$ cat src/rtl/instr_enc_pkg.sv
// Shared op codes, MIPS opcode/funct fields and reset PC for the
// instruction encoder.
package instr_enc_pkg;

  typedef enum logic [3:0] {
    OP_ADDU = 4'h0,
    OP_SUBU = 4'h1,
    OP_ORI  = 4'h2,
    OP_LW   = 4'h3,
    OP_SW   = 4'h4,
    OP_BEQ  = 4'h5,
    OP_J    = 4'h6,
    OP_JAL  = 4'h7,
    OP_JR   = 4'h8,
    OP_LUI  = 4'h9,
    OP_LI   = 4'hA
  } op_e;

  localparam logic [5:0] OPC_SPECIAL = 6'b000000;
  localparam logic [5:0] OPC_ORI     = 6'b001101;
  localparam logic [5:0] OPC_LW      = 6'b100011;
  localparam logic [5:0] OPC_SW      = 6'b101011;
  localparam logic [5:0] OPC_BEQ     = 6'b000100;
  localparam logic [5:0] OPC_J       = 6'b000010;
  localparam logic [5:0] OPC_JAL     = 6'b000011;
  localparam logic [5:0] OPC_LUI     = 6'b001111;

  localparam logic [5:0] FN_ADDU = 6'b100001;
  localparam logic [5:0] FN_SUBU = 6'b100011;
  localparam logic [5:0] FN_JR   = 6'b001000;

  localparam logic [31:0] PC_RESET = 32'h0000_3000;

  typedef enum logic {
    IDLE,
    LI_LO
  } state_e;

endpackage

$ cat src/rtl/instr_pack.sv
// Combinational packer: op + register/immediate fields -> MIPS word.
// legal is low for ops it cannot encode (LI is expanded upstream).
module instr_pack
  import instr_enc_pkg::*;
(
  input  logic [3:0]  op,
  input  logic [4:0]  rs,
  input  logic [4:0]  rt,
  input  logic [4:0]  rd,
  input  logic [25:0] imm,
  output logic [31:0] instr,
  output logic        legal
);

  always_comb begin
    instr = '0;
    legal = 1'b1;
    unique case (1'b1)
      (op == OP_ADDU):
        instr = {OPC_SPECIAL, rs, rt, rd, 5'd0, FN_ADDU};
      (op == OP_SUBU):
        instr = {OPC_SPECIAL, rs, rt, rd, 5'd0, FN_SUBU};
      (op == OP_ORI):
        instr = {OPC_ORI, rs, rt, imm[15:0]};
      (op == OP_LW):
        instr = {OPC_LW, rs, rt, imm[15:0]};
      (op == OP_SW):
        instr = {OPC_SW, rs, rt, imm[15:0]};
      (op == OP_BEQ):
        instr = {OPC_BEQ, rs, rt, imm[15:0]};
      (op == OP_J):
        instr = {OPC_J, imm};
      (op == OP_JAL):
        instr = {OPC_JAL, imm};
      (op == OP_JR):
        instr = {OPC_SPECIAL, rs, 15'd0, FN_JR};
      (op == OP_LUI):
        instr = {OPC_LUI, 5'd0, rt, imm[15:0]};
      default:
        legal = 1'b0;
    endcase
  end

endmodule

$ cat src/rtl/instr_encoder.sv
// Streaming MIPS instruction encoder with PC tracking.
// Define LI_EXPAND_EN to expand the LI pseudo-op into lui/ori.
module instr_encoder
  import instr_enc_pkg::*;
(
  input  logic        clk,
  input  logic        reset,
  input  logic        in_valid,
  output logic        in_ready,
  input  logic [3:0]  in_op,
  input  logic [4:0]  in_rs,
  input  logic [4:0]  in_rt,
  input  logic [4:0]  in_rd,
  input  logic [31:0] in_imm,
  output logic        out_valid,
  input  logic        out_ready,
  output logic [31:0] out_instr,
  output logic [31:0] out_pc,
  output logic        err
);

  logic [3:0]  p_op;
  logic [4:0]  p_rs;
  logic [4:0]  p_rt;
  logic [25:0] p_imm;
  logic [31:0] p_word;
  logic        p_legal;
  logic        acc;
  logic        out_hs;
  logic        load_lo;

  assign acc    = in_valid & in_ready;
  assign out_hs = out_valid & out_ready;

`ifdef LI_EXPAND_EN
  state_e      state_q;
  state_e      state_d;
  logic [4:0]  li_rt;
  logic [15:0] li_lo;
  logic        li_hi;

  assign li_hi    = (in_op == OP_LI) && (in_imm[31:16] != 16'h0);
  assign in_ready = (state_q == IDLE) & (!out_valid | out_ready);
  assign load_lo  = (state_q == LI_LO) & out_hs;

  // LI is rewritten to lui/ori here so the packer never sees it
  always_comb begin
    state_d = state_q;
    p_op    = in_op;
    p_rs    = in_rs;
    p_rt    = in_rt;
    p_imm   = in_imm[25:0];
    unique case (state_q)
      IDLE: begin
        if (in_op == OP_LI) begin
          p_op  = li_hi ? OP_LUI : OP_ORI;
          p_rs  = 5'd0;
          p_imm = {10'd0, li_hi ? in_imm[31:16] : in_imm[15:0]};
        end
        if (acc && li_hi) state_d = LI_LO;
      end
      LI_LO: begin
        p_op  = OP_ORI;
        p_rs  = li_rt;
        p_rt  = li_rt;
        p_imm = {10'd0, li_lo};
        if (out_hs) state_d = IDLE;
      end
      default: state_d = IDLE;
    endcase
  end

  always_ff @(posedge clk or posedge reset) begin
    if (reset) begin
      state_q <= IDLE;
      li_rt   <= '0;
      li_lo   <= '0;
    end else begin
      state_q <= state_d;
      if (acc && li_hi) begin
        li_rt <= in_rt;
        li_lo <= in_imm[15:0];
      end
    end
  end
`else
  logic unused_imm;

  assign unused_imm = ^in_imm[31:26];
  assign in_ready   = !out_valid | out_ready;
  assign load_lo    = 1'b0;
  assign p_op       = in_op;
  assign p_rs       = in_rs;
  assign p_rt       = in_rt;
  assign p_imm      = in_imm[25:0];
`endif

  instr_pack u_pack (
    .op    (p_op),
    .rs    (p_rs),
    .rt    (p_rt),
    .rd    (in_rd),
    .imm   (p_imm),
    .instr (p_word),
    .legal (p_legal)
  );

  always_ff @(posedge clk or posedge reset) begin
    if (reset) begin
      out_valid <= 1'b0;
      out_instr <= '0;
      out_pc    <= PC_RESET;
      err       <= 1'b0;
    end else begin
      err <= acc & !p_legal;
      if (out_hs) out_pc <= out_pc + 32'd4;
      if (load_lo || (acc && p_legal)) begin
        out_valid <= 1'b1;
        out_instr <= p_word;
      end else if (out_hs) begin
        out_valid <= 1'b0;
      end
    end
  end

endmodule

$ cat config.mk
export PLATFORM = asap7
export DESIGN_NAME = instr_encoder
export DESIGN_NICKNAME = d
export VERILOG_FILES = /design/src/rtl/instr_enc_pkg.sv /design/src/rtl/instr_pack.sv /design/src/rtl/instr_encoder.sv
export SDC_FILE = /design/constraint.sdc
export NUM_CORES = 1
export LEC_CHECK = 0
export ABC_CLOCK_PERIOD_IN_PS = 250
export BUFFER_PORTS_ARGS = -buffer_cell BUFx2_ASAP7_75t_R
export CORE_ASPECT_RATIO = 1.75
export CORE_MARGIN = 0.75
export CORE_UTILIZATION = 48
export CORNER = TC
export DETAILED_ROUTE_END_ITERATION = 10
export MAX_ROUTING_LAYER = M5
export PLACE_DENSITY = 0.89
export SYNTH_ARGS = -nofsm -noshare
export SYNTH_HDL_FRONTEND = slang
export SYNTH_HIERARCHICAL = 1
export SYNTH_MINIMUM_KEEP_SIZE = 0
export SYNTH_SLANG_ARGS = --single-unit
$ cat constraint.sdc
# times in ps, capacitances in fF
create_clock -name clk -period 250 [get_ports clk]
set_input_delay 0 -clock clk [delete_from_list [all_inputs] [get_ports clk]]
set_output_delay 0 -clock clk [all_outputs]
set_load 10 [all_outputs]
$ cat asap7_excerpts/config.mk
# Excerpt of asap7/config.mk
# The design's config.mk overrides what is set with ?=.
export DONT_USE_CELLS          = *x1p*_ASAP7* *xp*_ASAP7*
export DONT_USE_CELLS          += SDF* ICG*
export IO_PLACER_H             ?= M4
export IO_PLACER_V             ?= M5
export MIN_ROUTING_LAYER       ?= M2
export MIN_CLK_ROUTING_LAYER   ?= M4
export MAX_ROUTING_LAYER       ?= M7
$ cat asap7_excerpts/tech.lef
# Excerpt of asap7/lef/asap7_tech_1x_201209.lef
LAYER M1
  TYPE ROUTING ;
  DIRECTION VERTICAL ;
  PITCH 0.036 ;
  WIDTH 0.018 ;
END M1
LAYER M2
  TYPE ROUTING ;
  DIRECTION HORIZONTAL ;
  WIDTH 0.018 ;
  PITCH 0.045 0.036 ;
END M2
LAYER M3
  TYPE ROUTING ;
  DIRECTION VERTICAL ;
  PITCH 0.036 ;
  WIDTH 0.018 ;
END M3
LAYER M4
  TYPE ROUTING ;
  DIRECTION HORIZONTAL ;
  PITCH 0.048 ;
  WIDTH 0.024 ;
END M4
LAYER M5
  TYPE ROUTING ;
  DIRECTION VERTICAL ;
  PITCH 0.048 ;
  WIDTH 0.024 ;
END M5
LAYER M6
  TYPE ROUTING ;
  DIRECTION HORIZONTAL ;
  PITCH 0.064 ;
  WIDTH 0.032 ;
END M6
LAYER M7
  TYPE ROUTING ;
  DIRECTION VERTICAL ;
  PITCH 0.064 ;
  WIDTH 0.032 ;
  TYPE ROUTING ;
  DIRECTION VERTICAL ;
END M7
# Excerpt of asap7/lef/asap7sc7p5t_28_R_1x_220121a.lef
SITE asap7sc7p5t
  CLASS CORE ;
  SIZE 0.054 BY 0.270 ;
END asap7sc7p5t
$ cat asap7_excerpts/setRC.tcl
# Excerpt of asap7/setRC.tcl
# kohm/um and fF/um, for estimates until the routed wires are extracted.
set_layer_rc -layer M2 -resistance 4.62311E-02 -capacitance 1.84542E-01
set_layer_rc -layer M3 -resistance 3.63251E-02 -capacitance 1.53955E-01
set_layer_rc -layer M4 -resistance 2.03083E-02 -capacitance 1.89434E-01
set_layer_rc -layer M5 -resistance 1.93005E-02 -capacitance 1.71593E-01
set_layer_rc -layer M6 -resistance 1.18619E-02 -capacitance 1.76146E-01
set_layer_rc -layer M7 -resistance 1.25311E-02 -capacitance 1.47030E-01
set_wire_rc -signal -resistance 3.23151E-02 -capacitance 1.73323E-01
set_wire_rc -clock -resistance 5.13971E-02 -capacitance 1.44549E-01
$ cat asap7_excerpts/cells.lib
/* Excerpt of the cell library that the flow read, with its values unchanged. It holds, for a
   selection of cell families, the type with the most instances after synthesis of run 1. Some cells
   of the worst setup path after layout of run 1 are included. Delay tables are given for some arcs
   of that path, cut to the rows and columns near its slews and loads. Of an arc's conditions, only
   those that set its delay on the path are kept. The other tables are samples, cut to their first
   index points. Units and nominal conditions, the same in each file, are given once. Other cells,
   attributes and tables are omitted. */
/* asap7/lib/NLDM/asap7sc7p5t_AO_RVT_TT_nldm_211120.lib.gz */
library (asap7sc7p5t_AO_RVT_TT_nldm_211120) {
  delay_model : table_lookup;
  capacitive_load_unit (1,ff);
  leakage_power_unit : "1pW";
  time_unit : "1ps";
  voltage_unit : "1V";
  input_threshold_pct_fall : 50;
  input_threshold_pct_rise : 50;
  nom_temperature : 25;
  nom_voltage : 0.7;
  output_threshold_pct_fall : 50;
  output_threshold_pct_rise : 50;
  slew_lower_threshold_pct_fall : 10;
  slew_lower_threshold_pct_rise : 10;
  slew_upper_threshold_pct_fall : 90;
  slew_upper_threshold_pct_rise : 90;
  operating_conditions (PVT_0P7V_25C) {
    process : 1;
    temperature : 25;
    voltage : 0.7;
  }
  power_lut_template (power_template_7x7_x1) {
    variable_1 : input_transition_time;
    variable_2 : total_output_net_capacitance;
  }
  cell (AO21x1_ASAP7_75t_R) {
    area : 0.08748;
    leakage_power () {
      value : 121.333;
    }
    pin (Y) {
      direction : output;
      function : "(A1 * A2) + (B)";
      internal_power () {
        related_pin : "B";
        when : "(!A1 * !A2)";
        rise_power (power_template_7x7_x1) {
          index_1 ("5, 10");
          index_2 ("0.72, 1.44");
          values ( \
            "0.101072, 0.105126", \
            "0.096912, 0.100737" \
          );
        }
      }
    }
    pin (A1) {
      direction : input;
      capacitance : 0.556025;
      rise_capacitance : 0.556025;
      fall_capacitance : 0.547479;
    }
    pin (A2) {
      direction : input;
      capacitance : 0.57002;
      rise_capacitance : 0.57002;
      fall_capacitance : 0.56961;
    }
    pin (B) {
      direction : input;
      capacitance : 0.570737;
      rise_capacitance : 0.56451;
      fall_capacitance : 0.570737;
    }
  }
}
/* asap7/lib/NLDM/asap7sc7p5t_INVBUF_RVT_TT_nldm_220122.lib.gz */
library (asap7sc7p5t_INVBUF_RVT_TT_nldm_211120) {
  lu_table_template (delay_template_7x7_x1) {
    variable_1 : input_net_transition;
    variable_2 : total_output_net_capacitance;
  }
  cell (BUFx6f_ASAP7_75t_R) {
    area : 0.1458;
    pin (Y) {
      direction : output;
      function : "A";
      timing () {
        related_pin : "A";
        timing_sense : positive_unate;
        timing_type : combinational;
        cell_fall (delay_template_7x7_x1) {
          index_1 ("10, 20");
          index_2 ("5.76, 11.52, 23.04");
          values ( \
            "19.9362, 23.7036, 30.4251", \
            "23.4789, 27.2467, 33.9522" \
          );
        }
      }
    }
    pin (A) {
      direction : input;
      capacitance : 1.20287;
      rise_capacitance : 1.20169;
      fall_capacitance : 1.20287;
    }
  }
  cell (INVx1_ASAP7_75t_R) {
    area : 0.04374;
    leakage_power () {
      value : 51.1588;
    }
    pin (Y) {
      direction : output;
      function : "!A";
    }
    pin (A) {
      direction : input;
      capacitance : 0.619928;
      rise_capacitance : 0.619928;
      fall_capacitance : 0.619647;
    }
  }
}
/* asap7/lib/NLDM/asap7sc7p5t_SEQ_RVT_TT_nldm_220123.lib */
library (asap7sc7p5t_SEQ_RVT_TT_nldm_220123) {
  lu_table_template (delay_template_7x7) {
    variable_1 : input_net_transition;
    variable_2 : total_output_net_capacitance;
  }
  power_lut_template (passive_power_template_7x1) {
    variable_1 : input_transition_time;
  }
  cell (DFFASRHQNx1_ASAP7_75t_R) {
    area : 0.37908;
    leakage_power () {
      value : 288.555;
    }
    pin (QN) {
      direction : output;
      function : "IQN";
      timing () {
        related_pin : "CLK";
        timing_sense : non_unate;
        timing_type : rising_edge;
        cell_fall (delay_template_7x7) {
          index_1 ("20, 40");
          index_2 ("0.72, 1.44");
          values ( \
            "57.3852, 63.2169", \
            "63.0432, 68.8819" \
          );
        }
      }
    }
    pin (CLK) {
      direction : input;
      capacitance : 0.462899;
      rise_capacitance : 0.462899;
      fall_capacitance : 0.461096;
      internal_power () {
        when : "(!D * !RESETN * !SETN * !QN)";
        rise_power (passive_power_template_7x1) {
          index_1 ("5, 10");
          values ( \
            "0.267014, 0.264108" \
          );
        }
      }
    }
    pin (D) {
      direction : input;
      capacitance : 0.561679;
      rise_capacitance : 0.561679;
      fall_capacitance : 0.558755;
    }
    pin (RESETN) {
      direction : input;
      capacitance : 0.73979;
      rise_capacitance : 0.73979;
      fall_capacitance : 0.737324;
    }
    pin (SETN) {
      direction : input;
      capacitance : 1.07945;
      rise_capacitance : 1.07724;
      fall_capacitance : 1.07945;
    }
    ff (IQN,IQNN) {
      clear : "!SETN";
      clocked_on : "CLK";
      next_state : "!D";
      preset : "!RESETN";
    }
  }
}
/* asap7/lib/NLDM/asap7sc7p5t_SIMPLE_RVT_TT_nldm_211120.lib.gz */
library (asap7sc7p5t_SIMPLE_RVT_TT_nldm_211120) {
  lu_table_template (delay_template_7x7_x1) {
    variable_1 : input_net_transition;
    variable_2 : total_output_net_capacitance;
  }
  cell (OR4x1_ASAP7_75t_R) {
    area : 0.10206;
    pin (Y) {
      direction : output;
      function : "(A) + (B) + (C) + (D)";
      timing () {
        related_pin : "C";
        timing_sense : positive_unate;
        timing_type : combinational;
        cell_fall (delay_template_7x7_x1) {
          index_1 ("10, 20");
          index_2 ("0.72, 1.44");
          values ( \
            "37.0221, 41.0928", \
            "39.0437, 43.1296" \
          );
        }
      }
      timing () {
        related_pin : "D";
        timing_sense : positive_unate;
        timing_type : combinational;
        cell_fall (delay_template_7x7_x1) {
          index_1 ("20, 40, 80");
          index_2 ("0.72, 1.44");
          values ( \
            "39.549, 43.6281", \
            "42.9612, 47.0284", \
            "47.8582, 52.0525" \
          );
        }
      }
    }
    pin (A) {
      direction : input;
      capacitance : 0.596175;
      rise_capacitance : 0.596175;
      fall_capacitance : 0.592498;
    }
    pin (B) {
      direction : input;
      capacitance : 0.551855;
      rise_capacitance : 0.541074;
      fall_capacitance : 0.551855;
    }
    pin (C) {
      direction : input;
      capacitance : 0.547777;
      rise_capacitance : 0.537029;
      fall_capacitance : 0.547777;
    }
    pin (D) {
      direction : input;
      capacitance : 0.567232;
      rise_capacitance : 0.554792;
      fall_capacitance : 0.567232;
    }
  }
  cell (OR5x1_ASAP7_75t_R) {
    area : 0.11664;
    pin (Y) {
      direction : output;
      function : "(A) + (B) + (C) + (D) + (E)";
      timing () {
        related_pin : "C";
        timing_sense : positive_unate;
        timing_type : combinational;
        cell_fall (delay_template_7x7_x1) {
          index_1 ("20, 40, 80");
          index_2 ("0.72, 1.44");
          values ( \
            "46.1618, 50.6988", \
            "50.0224, 54.5835", \
            "56.4011, 61.1034" \
          );
        }
      }
    }
    pin (A) {
      direction : input;
      capacitance : 0.516661;
      rise_capacitance : 0.516661;
      fall_capacitance : 0.515297;
    }
    pin (B) {
      direction : input;
      capacitance : 0.469667;
      rise_capacitance : 0.458156;
      fall_capacitance : 0.469667;
    }
    pin (C) {
      direction : input;
      capacitance : 0.468006;
      rise_capacitance : 0.456165;
      fall_capacitance : 0.468006;
    }
    pin (D) {
      direction : input;
      capacitance : 0.468636;
      rise_capacitance : 0.457041;
      fall_capacitance : 0.468636;
    }
    pin (E) {
      direction : input;
      capacitance : 0.505944;
      rise_capacitance : 0.493509;
      fall_capacitance : 0.505944;
    }
  }
  cell (XNOR2x2_ASAP7_75t_R) {
    area : 0.16038;
    pin (Y) {
      direction : output;
      function : "(A * B) + (!A * !B)";
      timing () {
        related_pin : "B";
        timing_sense : negative_unate;
        timing_type : combinational;
        when : "!A";
        cell_rise (delay_template_7x7_x1) {
          index_1 ("5, 10, 20, 40");
          index_2 ("1.44, 2.88");
          values ( \
            "28.2009, 31.5034", \
            "29.7374, 33.0178", \
            "32.7222, 36.0274", \
            "37.669, 40.9712" \
          );
        }
      }
    }
    pin (A) {
      direction : input;
      capacitance : 0.972655;
      rise_capacitance : 0.968393;
      fall_capacitance : 0.972655;
    }
    pin (B) {
      direction : input;
      capacitance : 0.940348;
      rise_capacitance : 0.940348;
      fall_capacitance : 0.83577;
    }
  }
}
**The excerpt's cells in the synthesized netlist of run 1**

Instances and area:

| cell type | number | area (µm²) |
|---|---|---|
| INVx1 | 70 | 3.062 |
| DFFASRHQNx1 | 64 | 24.261 |
| AO21x1 | 45 | 3.937 |
| OR4x1 | 18 | 1.837 |
| XNOR2x2 | 13 | 2.085 |
| BUFx6f | 4 | 0.583 |
| OR5x1 | 4 | 0.467 |
| other types (21) | 173 | 17.729 |
| total | 391 | 53.961 |

**Cell delays on the worst setup path of the routed design of run 1**

Extracted parasitics: loads include the wires, and delays are computed at the effective capacitance, not at the whole load.

- Path kind: reg2reg
- Launch clock arrival: 60.4 ps

Arc by arc:

| cell type | pins | edges | wire delay to the input (ps) | input transition (ps) | load capacitance (fF) | arc delay (ps) | arrival at the output (ps) |
|---|---|---|---|---|---|---|---|
| DFFASRHQNx1 | CLK->QN | rise->fall | 0.0 | 20.3 | 1.31 | 62.2 | 122.6 |
| OR4x1 | D->Y | fall->fall | 0.1 | 26.3 | 1.22 | 43.4 | 166.1 |
| OR4x1 | C->Y | fall->fall | 0.1 | 17.6 | 1.28 | 41.7 | 207.9 |
| BUFx6f | A->Y | fall->fall | 0.1 | 18.5 | 12.48 | 25.3 | 233.3 |
| OR5x1 | C->Y | fall->fall | 3.9 | 23.9 | 0.99 | 48.6 | 285.8 |
| XNOR2x2 | B->Y | fall->rise | 0.1 | 18.2 | 0.89 | 30.9 | 316.8 |

- Arrival time: 316.9 ps
- Required time: 293.6 ps
- Setup slack: -23.3 ps

==> results.cfg, run 1 <==
[clock_tree]
cts_root_buf = BUFx4
clock_path_buffers = 2
clkSinkCount = 64
cts_buffers = 9
clk_pin_slew_ps = 22
htreeDepth = 3
cts_tree = done
insertion_delay_ps = 61

[critical_path]
path_cells = OR4x1 -> OR4x1 -> BUFx6f -> OR5x1 -> XNOR2x2
crit_top_cell = OR4x1
required_ps = 294
r2r_slack_ps = -23
critPathKind = flop to flop
cp-start-kind = flop
cp-end-kind = flop
worstReg2RegStart = out_pc[5]$_DFFE_PP0P_
arrival_ps = 317
critPathSlowestCell = DFFASRHQNx1
cp_max_fo = 16
max_stage_delay_ps = 62
reg2reg_depth = 5
timing.rr.end = out_pc[21]$_DFFE_PP0P_

[sta]
worstMarginPinSlew_ps = 98.0
slew_violations = 0
report.final.hold_viol_count = 0
fin_crit_ps = 273
slew_headroom_pct = 69.4
tns_ps = -178
finalCritPeriodShare_pct = 109
fmax_mhz = 3660
fin_ws_ps = -23.3
fin_skew_ps = 3.92
setup-violations-final = 18
rsz0062_at_grt = true

[min_path]
hold-path-endpoint = out_valid$_DFFE_PP0P_
holdCritPathClass = primary input to flop
min_path_cells = 5
min_from = out_ready

[power_and_ir_drop]
pwr_density_cell_nw_per_um2 = 16000
ir_drop_mv = 4.22
p_leak_nw = 54.1

[floorplanning]
fp.dieW_um = 9.51
die_y_um = 15.5
start_util_pct = 49.0
core_sq_um = 110
io_pins = 122
dieArea_sq_um = 148
rows = 51

[global_routing]
grt-ovfl-total = 0
grt_pass1_wl_um = 2100
use_m2_pct = 19.5
grt.total_usage_pct = 14.4
grt_pass1_vias = 4755
gr-usage-m4_pct = 3.22
gr-max-usage-layer = M3
grtUsagem3_pct = 25.8
grt_max_degree = 34

[yosys]
synth.avg_cell_area_sq_um = 0.138
synthXorXnorAreaFrac_pct = 8.40
synth_cell_type_count = 28
synthCells = 391
syn_area_sq_um = 54.0
yosys_warnings = 33
synth_comb_area_leader = compound AO/OA/AOI/OAI gates
synth_simple_gate_area_share_pct = 15.7
synthAdderAreaFrac_pct = 0
yosys_register_bits = 64
yosysSeqAreaShare_pct = 45.0
synth-compound-area-share_pct = 20.2

[cells_and_area]
fillCellCount = 493
synthToLayoutAreaGrowth_pct = 41.9
final_cell_count_no_fill = 769
post-route-util_pct = 69.6
nets = 718
diodes = 0
drive_above_1_share_pct = 48.9
postLayoutCellArea_sq_um = 76.6

[outcome]
outcome = finished with violations
violations = setup timing

[placed_design]
numPortBuffers = 113
dpl_cell_area_sq_um = 68.7
place_worst_setup_slack_ps = -20.0
place.detailed.hpwl_um = 919
gp_congestion = 0.659
post-place-cells = 676

[route]
vias = 4671
firstDrtPassIters = 4
drt-initial-drc-count = 50
postRouteAntennaNets = 0
wirelength_um = 1300
vias_per_cell = 6.07
drc = 0
wire_per_inst_um = 1.69

[job]
maxCapViolCount = 0
-- synth_stat cells --
cell type | instances | area [sq um]
BUFx3 | 6 | 0.525
INVx1 | 70 | 3.06
BUFx6f | 4 | 0.583
AND3x4 | 1 | 0.204
AO21x1 | 45 | 3.94
AO221x1 | 5 | 0.729
OR4x1 | 18 | 1.84
OA211x2 | 1 | 0.117
OA21x2 | 43 | 4.39
XNOR2x1 | 14 | 2.45
TIELOx1 | 2 | 0.0875
XNOR2x2 | 13 | 2.08
NOR2x1 | 7 | 0.612
BUFx12f | 1 | 0.262
OR2x2 | 6 | 0.525
DFFASRHQNx1 | 64 | 24.3
AND4x1 | 2 | 0.204
OR3x1 | 19 | 1.66
AND2x2 | 19 | 1.66
BUFx2 | 16 | 1.17
AO32x1 | 12 | 1.40
NAND2x1 | 3 | 0.262
OAI21x1 | 3 | 0.350
AND3x1 | 10 | 0.875
TIEHIx1 | 1 | 0.0437
OR5x1 | 4 | 0.467
INVx2 | 1 | 0.0583
NOR2x2 | 1 | 0.146
-- final cells by class --
cell class                      count  area [sq um]  share of cell area (%)
Multi-Input combinational cell    227          24.2                    31.6
Inverter                           71          3.13                    4.09
Tie cell                           67          2.93                    3.83
Clock inverter                      1        0.0729                  0.0952
Timing Repair Buffer              223          17.2                    22.4
Tap cell                          102          2.97                    3.88
Clock buffer                       14          1.85                    2.42
Sequential cell                    64          24.3                    31.7
-- stage by stage --
stage	hold slack [ps]	power, W
final	2.57	0.00123
after global routing	0.673	0.00126
after CTS	0.528	0.00122
after detailed placement	22.7	0.000961
after global placement	22.4	0.000955
after floorplan	1.63	0.000818
-- power by group --
group	leakage [nW]	switching [W]	internal, W
Sequential	11.6	0.0000268	0.000340
Clock	2.48	0.000103	0.000139
Combinational	40.0	0.000390	0.000228
Total	54.1	0.000520	0.000707
-- cell families (layout without fill, tap and decap cells) --
| family | after synthesis | count (layout) |
|---|---|---|
| and+or+nand+nor | 90 | 91 |
| other | 3 | 67 |
| DFF | 64 | 64 |
| AOI/OAI and AO/OA | 109 | 109 |
| xor gates and xnor gates | 27 | 27 |
| buffers and inverters | 98 | 309 |
-- critical path: cells and delay by family, from the launching register on --
kind	cells	cell delay, ps
buffers and inverters	1	25
DFF	1	62
xor gates and xnor gates	1	31
and+or+nand+nor	3	134
-- placed cells by master (no fill, tap or decap), drive strengths merged, types with 5 or more instances in the layout --
master,n
BUF,237
INV,72
DFFASRHQN,64
TIEHI,64
AO21,45
OA21,43
XNOR2,27
OR3,19
AND2,19
OR4,18
AO32,12
AND3,11
NOR2,8
OR2,6
AO221,5
OR5,5
-- flip-flops by register name, indices dropped and copies added, names as in the netlist --
name,flops
out_instr,32
out_pc,30
err,1
out_valid,1
-- timing repair --
action / in CTS / in global routing
hold buffers: 71 / 0
setup buffers: 5 / 1
pin swaps: 6 / 6
setup endpoints to repair: 17 / 23
endpoints found under the hold margin: 50 / 0
cloned: 1 / 0
gates resized for setup: 1 / 1
-- how the worst max path moves through the flow --
stage | startpoint | endpoint | slack (ps) | cells past startpoint
finish | out_pc[5]$_DFFE_PP0P_ | out_pc[21]$_DFFE_PP0P_ | -23 | 5
global route | out_pc[5]$_DFFE_PP0P_ | out_pc[21]$_DFFE_PP0P_ | -28 | 5
CTS | out_pc[4]$_DFFE_PP0P_ | out_pc[21]$_DFFE_PP0P_ | -23 | 5
detailed placement | out_pc[16]$_DFFE_PP0P_ | out_pc[26]$_DFFE_PP0P_ | -20 | 4
global placement | out_pc[5]$_DFFE_PP0P_ | out_pc[21]$_DFFE_PP0P_ | -15 | 5
floorplan | out_pc[10]$_DFFE_PP0P_ | out_pc[26]$_DFFE_PP0P_ | -21 | 5
-- routing by layer --
layer	wire length [um]	part of all wire, %	vias up
M7	0	0	-
M6	0	0	0
M5	66	5.1	0
M4	111	8.6	80
M3	746	57	346
M2	374	29	2485
M1	-	-	1760
Note: power is estimated with default switching activity, not from simulation.
==> run 2, diff against run 1 <==
Settings changed: ABC_CLOCK_PERIOD_IN_PS 250 to 240, CTS_CLUSTER_DIAMETER from default to 40, PLACE_DENSITY 0.89 to 0.78.
Clock period 250 ps to 240 ps, I/O delays scaled along.
==> results.cfg, run 2 (same netlist as run 1, synthesis figures left out) <==
[critical_path]
required_ps = 282
worstReg2RegStart = out_pc[2]$_DFFE_PP0P_
endpoint = out_pc[28]$_DFFE_PP0P_
max_stage_delay_ps = 63
r2r_slack_ps = -32
critPathSlowestCell = DFFASRHQNx1
arrival_ps = 315
reg2reg_depth = 6
crit_start = out_pc[2]$_DFFE_PP0P_
path_cells = OR4x1 -> OR4x1 -> BUFx6f -> BUFx3 -> OR4x1 -> XNOR2x1
crit_top_cell = OR4x1
cp_max_fo = 7
critPathKind = flop to flop
cp-end-kind = flop
timing.rr.end = out_pc[28]$_DFFE_PP0P_
cp-start-kind = flop

[global_routing]
grt-ovfl-total = 0
grt.total_usage_pct = 13.9
grt_pass1_vias = 4546
grt_max_degree = 33
grt_pass1_wl_um = 2010

[clock_tree]
insertion_delay_ps = 61
htreeDepth = 3
clock_path_buffers = 2
cts_root_buf = BUFx4
clkSinkCount = 64
clk_pin_slew_ps = 20
cts_buffers = 9
cts_tree = done

[sta]
fin_crit_ps = 272
fin_ws_ps = -32.4
report.final.hold_viol_count = 0
slew_headroom_pct = 69.5
hold_slack_ps = 3.86
setup-violations-final = 23
fin_skew_ps = 3.60
fmax_mhz = 3670
rsz0062_at_grt = true
worstMarginPinSlew_ps = 97.7
slew_violations = 0
tns_ps = -536
finalCritPeriodShare_pct = 113

[floorplanning]
die_y_um = 15.5
core_sq_um = 110
fp.dieW_um = 9.51
start_util_pct = 49.0
io_pins = 122
rows = 51
dieArea_sq_um = 148

[cells_and_area]
final_common_cell = BUFx2
mostFrequentLayoutCells = 187 x BUFx2, 69 x INVx1, 64 x DFFASRHQNx1, 64 x TIEHIx1, 45 x AO21x1
fillCellCount = 572
nets = 727
drive_above_1_share_pct = 49.9
synthToLayoutAreaGrowth_pct = 43.3
regMostFlops = out_instr
diodes = 0
largest_reg_flops = 32
reg_top3 = out_instr x32, out_pc x30

[placed_design]
place.detailed.hpwl_um = 923
numPortBuffers = 113
gp_congestion = 0.646

[outcome]
outcome = finished with violations
violations = setup timing

[route]
drc = 0
postRouteAntennaNets = 0
vias = 4639
wire_per_inst_um = 1.64
wirelength_um = 1280
firstDrtPassIters = 4
drt-initial-drc-count = 110
vias_per_cell = 5.96

[power_and_ir_drop]
pwr_density_cell_nw_per_um2 = 16500
ir_drop_mv = 4.00
p_leak_nw = 54.9

[job]
maxCapViolCount = 0

[min_path]
min_from = out_ready
holdCritPathClass = primary input to flop
run 2: critical path, delay by kind of cell, from the launching register on:
kind / cells / cell delay (ps)
buffers and inverters: 2 / 46
AND/OR/NAND/NOR: 3 / 130
XOR/XNOR: 1 / 15
flip-flops: 1 / 63
run 2: layer usage:
| layer | track usage (%) | wire, um | share of wire [%] |
|---|---|---|---|
| M6 | - | 0 | 0 |
| M2 | 18.8 | 381 | 30 |
| M3 | 25.6 | 744 | 58 |
| M5 | 4.06 | 56 | 4.4 |
| M4 | 2.55 | 94 | 7.4 |
| M7 | - | 0 | 0 |
run 2: timing repair:
item | in CTS | in global routing
setup buffers | 5 | 3
hold buffers | 71 | 0
resized for setup | 2 | 2
pin swaps | 5 | 6
cloned | 1 | 1
setup endpoints to repair | 23 | 27
hold endpoints to repair | 73 | 0
run 2: worst min-delay path by stage:
| stage | end | slack, ps | cells past startpoint |
|---|---|---|---|
| 2_1_floorplan | err$_DFF_PP0_ | 2 | 1 |
| 3_3_place_gp | out_pc[14]$_DFFE_PP0P_ | 19 | 2 |
| 3_5_place_dp | out_pc[14]$_DFFE_PP0P_ | 20 | 2 |
| 4_1_cts | out_pc[2]$_DFFE_PP0P_ | 0.1 | 5 |
| 5_1_grt | out_pc[2]$_DFFE_PP0P_ | 3 | 5 |
| 6_report | out_pc[2]$_DFFE_PP0P_ | 4 | 5 |
run 2: power breakdown:
group          switching (W)  internal (W)
clock network       0.000109      0.000136
registers          0.0000273      0.000354
logic               0.000408      0.000244
total               0.000544      0.000734
run 2: cell type report:
cell class                 instances  area [sq um]  share of cell area (%)
tie                               67          2.93                    3.79
inverter                          71          3.13                    4.06
tap                              102          2.97                    3.85
multi-input combinational        227          24.2                    31.3
timing repair buffer             232          17.9                    23.1
sequential                        64          24.3                    31.4
clock buffer                      15          1.79                    2.32
clock inverter                     1        0.0875                   0.113
run 2: metrics by stage:
step	instances	utilization, %	setup slack, ps	total power, W	instance area, sq um
after floorplan	455	-	-30.9	0.000854	57.3
after global placement	682	62.9	-24.0	0.00100	69.3
after detailed placement	682	62.9	-31.3	0.00101	69.3
after CTS	775	69.9	-31.2	0.00127	76.9
after global routing	779	70.2	-34.9	0.00131	77.3
final	779	70.2	-32.4	0.00128	77.3
==> run 3, diff against run 2 <==
--- a/config.mk
+++ b/config.mk
@@ -9,5 +9,7 @@
 export BUFFER_PORTS_ARGS = -buffer_cell BUFx2_ASAP7_75t_R
+export CELL_PAD_IN_SITES_DETAIL_PLACEMENT = 1
+export CELL_PAD_IN_SITES_GLOBAL_PLACEMENT = 1
 export CORE_ASPECT_RATIO = 1.75
 export CORE_MARGIN = 0.75
-export CORE_UTILIZATION = 48
+export CORE_UTILIZATION = 37
 export CORNER = TC
@@ -15,4 +17,5 @@
 export DETAILED_ROUTE_END_ITERATION = 10
+export GPL_TIMING_DRIVEN = 0
 export MAX_ROUTING_LAYER = M5
-export PLACE_DENSITY = 0.78
+export PLACE_DENSITY = 0.77
 export SYNTH_ARGS = -nofsm -noshare
--- a/constraint.sdc
+++ b/constraint.sdc
@@ -4,2 +4,2 @@
 set_output_delay 0 -clock clk [all_outputs]
-set_load 10 [all_outputs]
+set_load 1 [all_outputs]
==> results.cfg, run 3 (same netlist as run 1, synthesis figures left out) <==
[floorplanning]
core_sq_um = 142
dieArea_sq_um = 186
die_y_um = 17.5
io_pins = 122
rows = 58
start_util_pct = 38.0
fp.dieW_um = 10.6

[min_path]
holdCritPathClass = primary input to flop

[global_routing]
grt_pass1_vias = 4969
grt-ovfl-total = 0
grt.total_usage_pct = 12.8
grt_pass1_wl_um = 2320
grt_max_degree = 65

[sta]
hold_slack_ps = 4.81
fmax_mhz = 3680
setup-violations-final = 23
rsz0062_at_grt = true
finalCritPeriodShare_pct = 113
slew_headroom_pct = 75.0
slew_violations = 0
worstMarginPinSlew_ps = 80.0
fin_crit_ps = 272
fin_skew_ps = 4.65
fin_ws_ps = -31.6
report.final.hold_viol_count = 0

[clock_tree]
cts_root_buf = BUFx4
clk_pin_slew_ps = 22
clock_path_buffers = 2
clkSinkCount = 64
cts_tree = done
insertion_delay_ps = 63
htreeDepth = 3
cts_buffers = 9

[placed_design]
gp_congestion = 0.603
place.detailed.hpwl_um = 1020
numPortBuffers = 110

[cells_and_area]
diodes = 0
final_common_cell = BUFx2
drive_above_1_share_pct = 50.7
mostFrequentLayoutCells = 196 x BUFx2, 69 x INVx1, 64 x DFFASRHQNx1, 64 x TIEHIx1, 45 x AO21x1
reg_top3 = out_instr x32, out_pc x30
nets = 733
synthToLayoutAreaGrowth_pct = 45.7
largest_reg_flops = 32
regMostFlops = out_instr

[power_and_ir_drop]
ir_drop_mv = 3.53
pwr_density_cell_nw_per_um2 = 12700
p_leak_nw = 57.2
totalPowerFinal_w = 0.000998

[route]
drc = 0
firstDrtPassIters = 2
vias = 4691
vias_per_cell = 5.88
wirelength_um = 1440
drt-initial-drc-count = 70
postRouteAntennaNets = 0
wire_per_inst_um = 1.80

[critical_path]
required_ps = 286
arrival_ps = 317
max_stage_delay_ps = 64
cp-start-kind = flop
critPathSlowestCell = DFFASRHQNx1
cp-end-kind = flop
path_cells = OR4x1 -> OR4x2 -> BUFx6f -> OR5x1 -> XNOR2x1
cp_max_fo = 5
critPathKind = flop to flop

[outcome]
violations = setup timing
outcome = finished with violations

[job]
maxCapViolCount = 0
## run 3: final cells by class
cell class              instances  area [sq um]
clock buffers                  10         0.991
repair buffers                213          16.5
tie cells                      67          2.93
inverters                      71          3.13
fillers                      1116          63.5
flip-flops and latches         64          24.3
clock inverters                 5         0.408
plain buffers                  26          2.78
multi-input cells             226          24.2
well taps                     116          3.38
## run 3: stage by stage
| step | utilization (%) | cells | setup TNS (ps) | worst slack, ps | cell area, sq um |
|---|---|---|---|---|---|
| after global routing | 55.3 | 798 | -636 | -37.0 | 78.6 |
| final | 55.3 | 798 | -508 | -31.6 | 78.6 |
| after global placement | 48.3 | 681 | -1583 | -54.8 | 68.6 |
| after floorplan | - | 455 | -424 | -30.0 | 57.2 |
| after CTS | 54.6 | 789 | -580 | -36.6 | 77.5 |
| after detailed placement | 48.3 | 681 | -1663 | -55.7 | 68.6 |
## run 3: worst max-delay path: cells and delay by family, from the launching register on
| family | cells | cell delay [ps] |
|---|---|---|
| XOR/XNOR | 1 | 15 |
| buffers and inverters | 1 | 26 |
| flip-flops | 1 | 64 |
| AND/OR/NAND/NOR | 3 | 148 |
## run 3: timing repair
item                       in CTS  in global routing
resized for setup              14                  1
pin swaps                      10                 10
setup endpoints to repair      57                 53
setup buffers                  22                  4
gates cloned                    1                  1
hold endpoints to repair       31                 18
hold buffers                   70                  5
## run 3: worst paths after layout
check                                  startpoint                  endpoint  slack [ps]  cells after the start
hold reg to reg            out_pc[31]$_DFFE_PP0P_    out_pc[31]$_DFFE_PP0P_          65                      2
min in group asynchronous                   reset  out_instr[9]$_DFFE_PP0P_           8                      6
max in group asynchronous                   reset    out_pc[13]$_DFFE_PP1P_         168                      6
setup reg to reg            out_pc[5]$_DFFE_PP0P_    out_pc[31]$_DFFE_PP0P_         -32                      5
setup / recovery            out_pc[5]$_DFFE_PP0P_    out_pc[31]$_DFFE_PP0P_         -32                      5
hold / removal                           in_valid             err$_DFF_PP0_           5                      5
## run 3: where the power goes
part / leakage (nW) / internal, W / switching [W]
combinational: 44.0 / 0.000234 / 0.000182
clock: 1.60 / 0.0000805 / 0.000117
sequential: 11.6 / 0.000354 / 0.0000297
## run 3: per-layer routing
layer | vias up | share of wire (%) | wire [um] | track usage, %
M1 | 1787 | - | - | -
M2 | 2581 | 31 | 449 | 17.3
M3 | 252 | 58 | 832 | 23.5
M4 | 71 | 6.3 | 90 | 2.76
M5 | 0 | 4.7 | 67 | 3.82
M6 | 0 | 0 | 0 | -
M7 | - | 0 | 0 | -
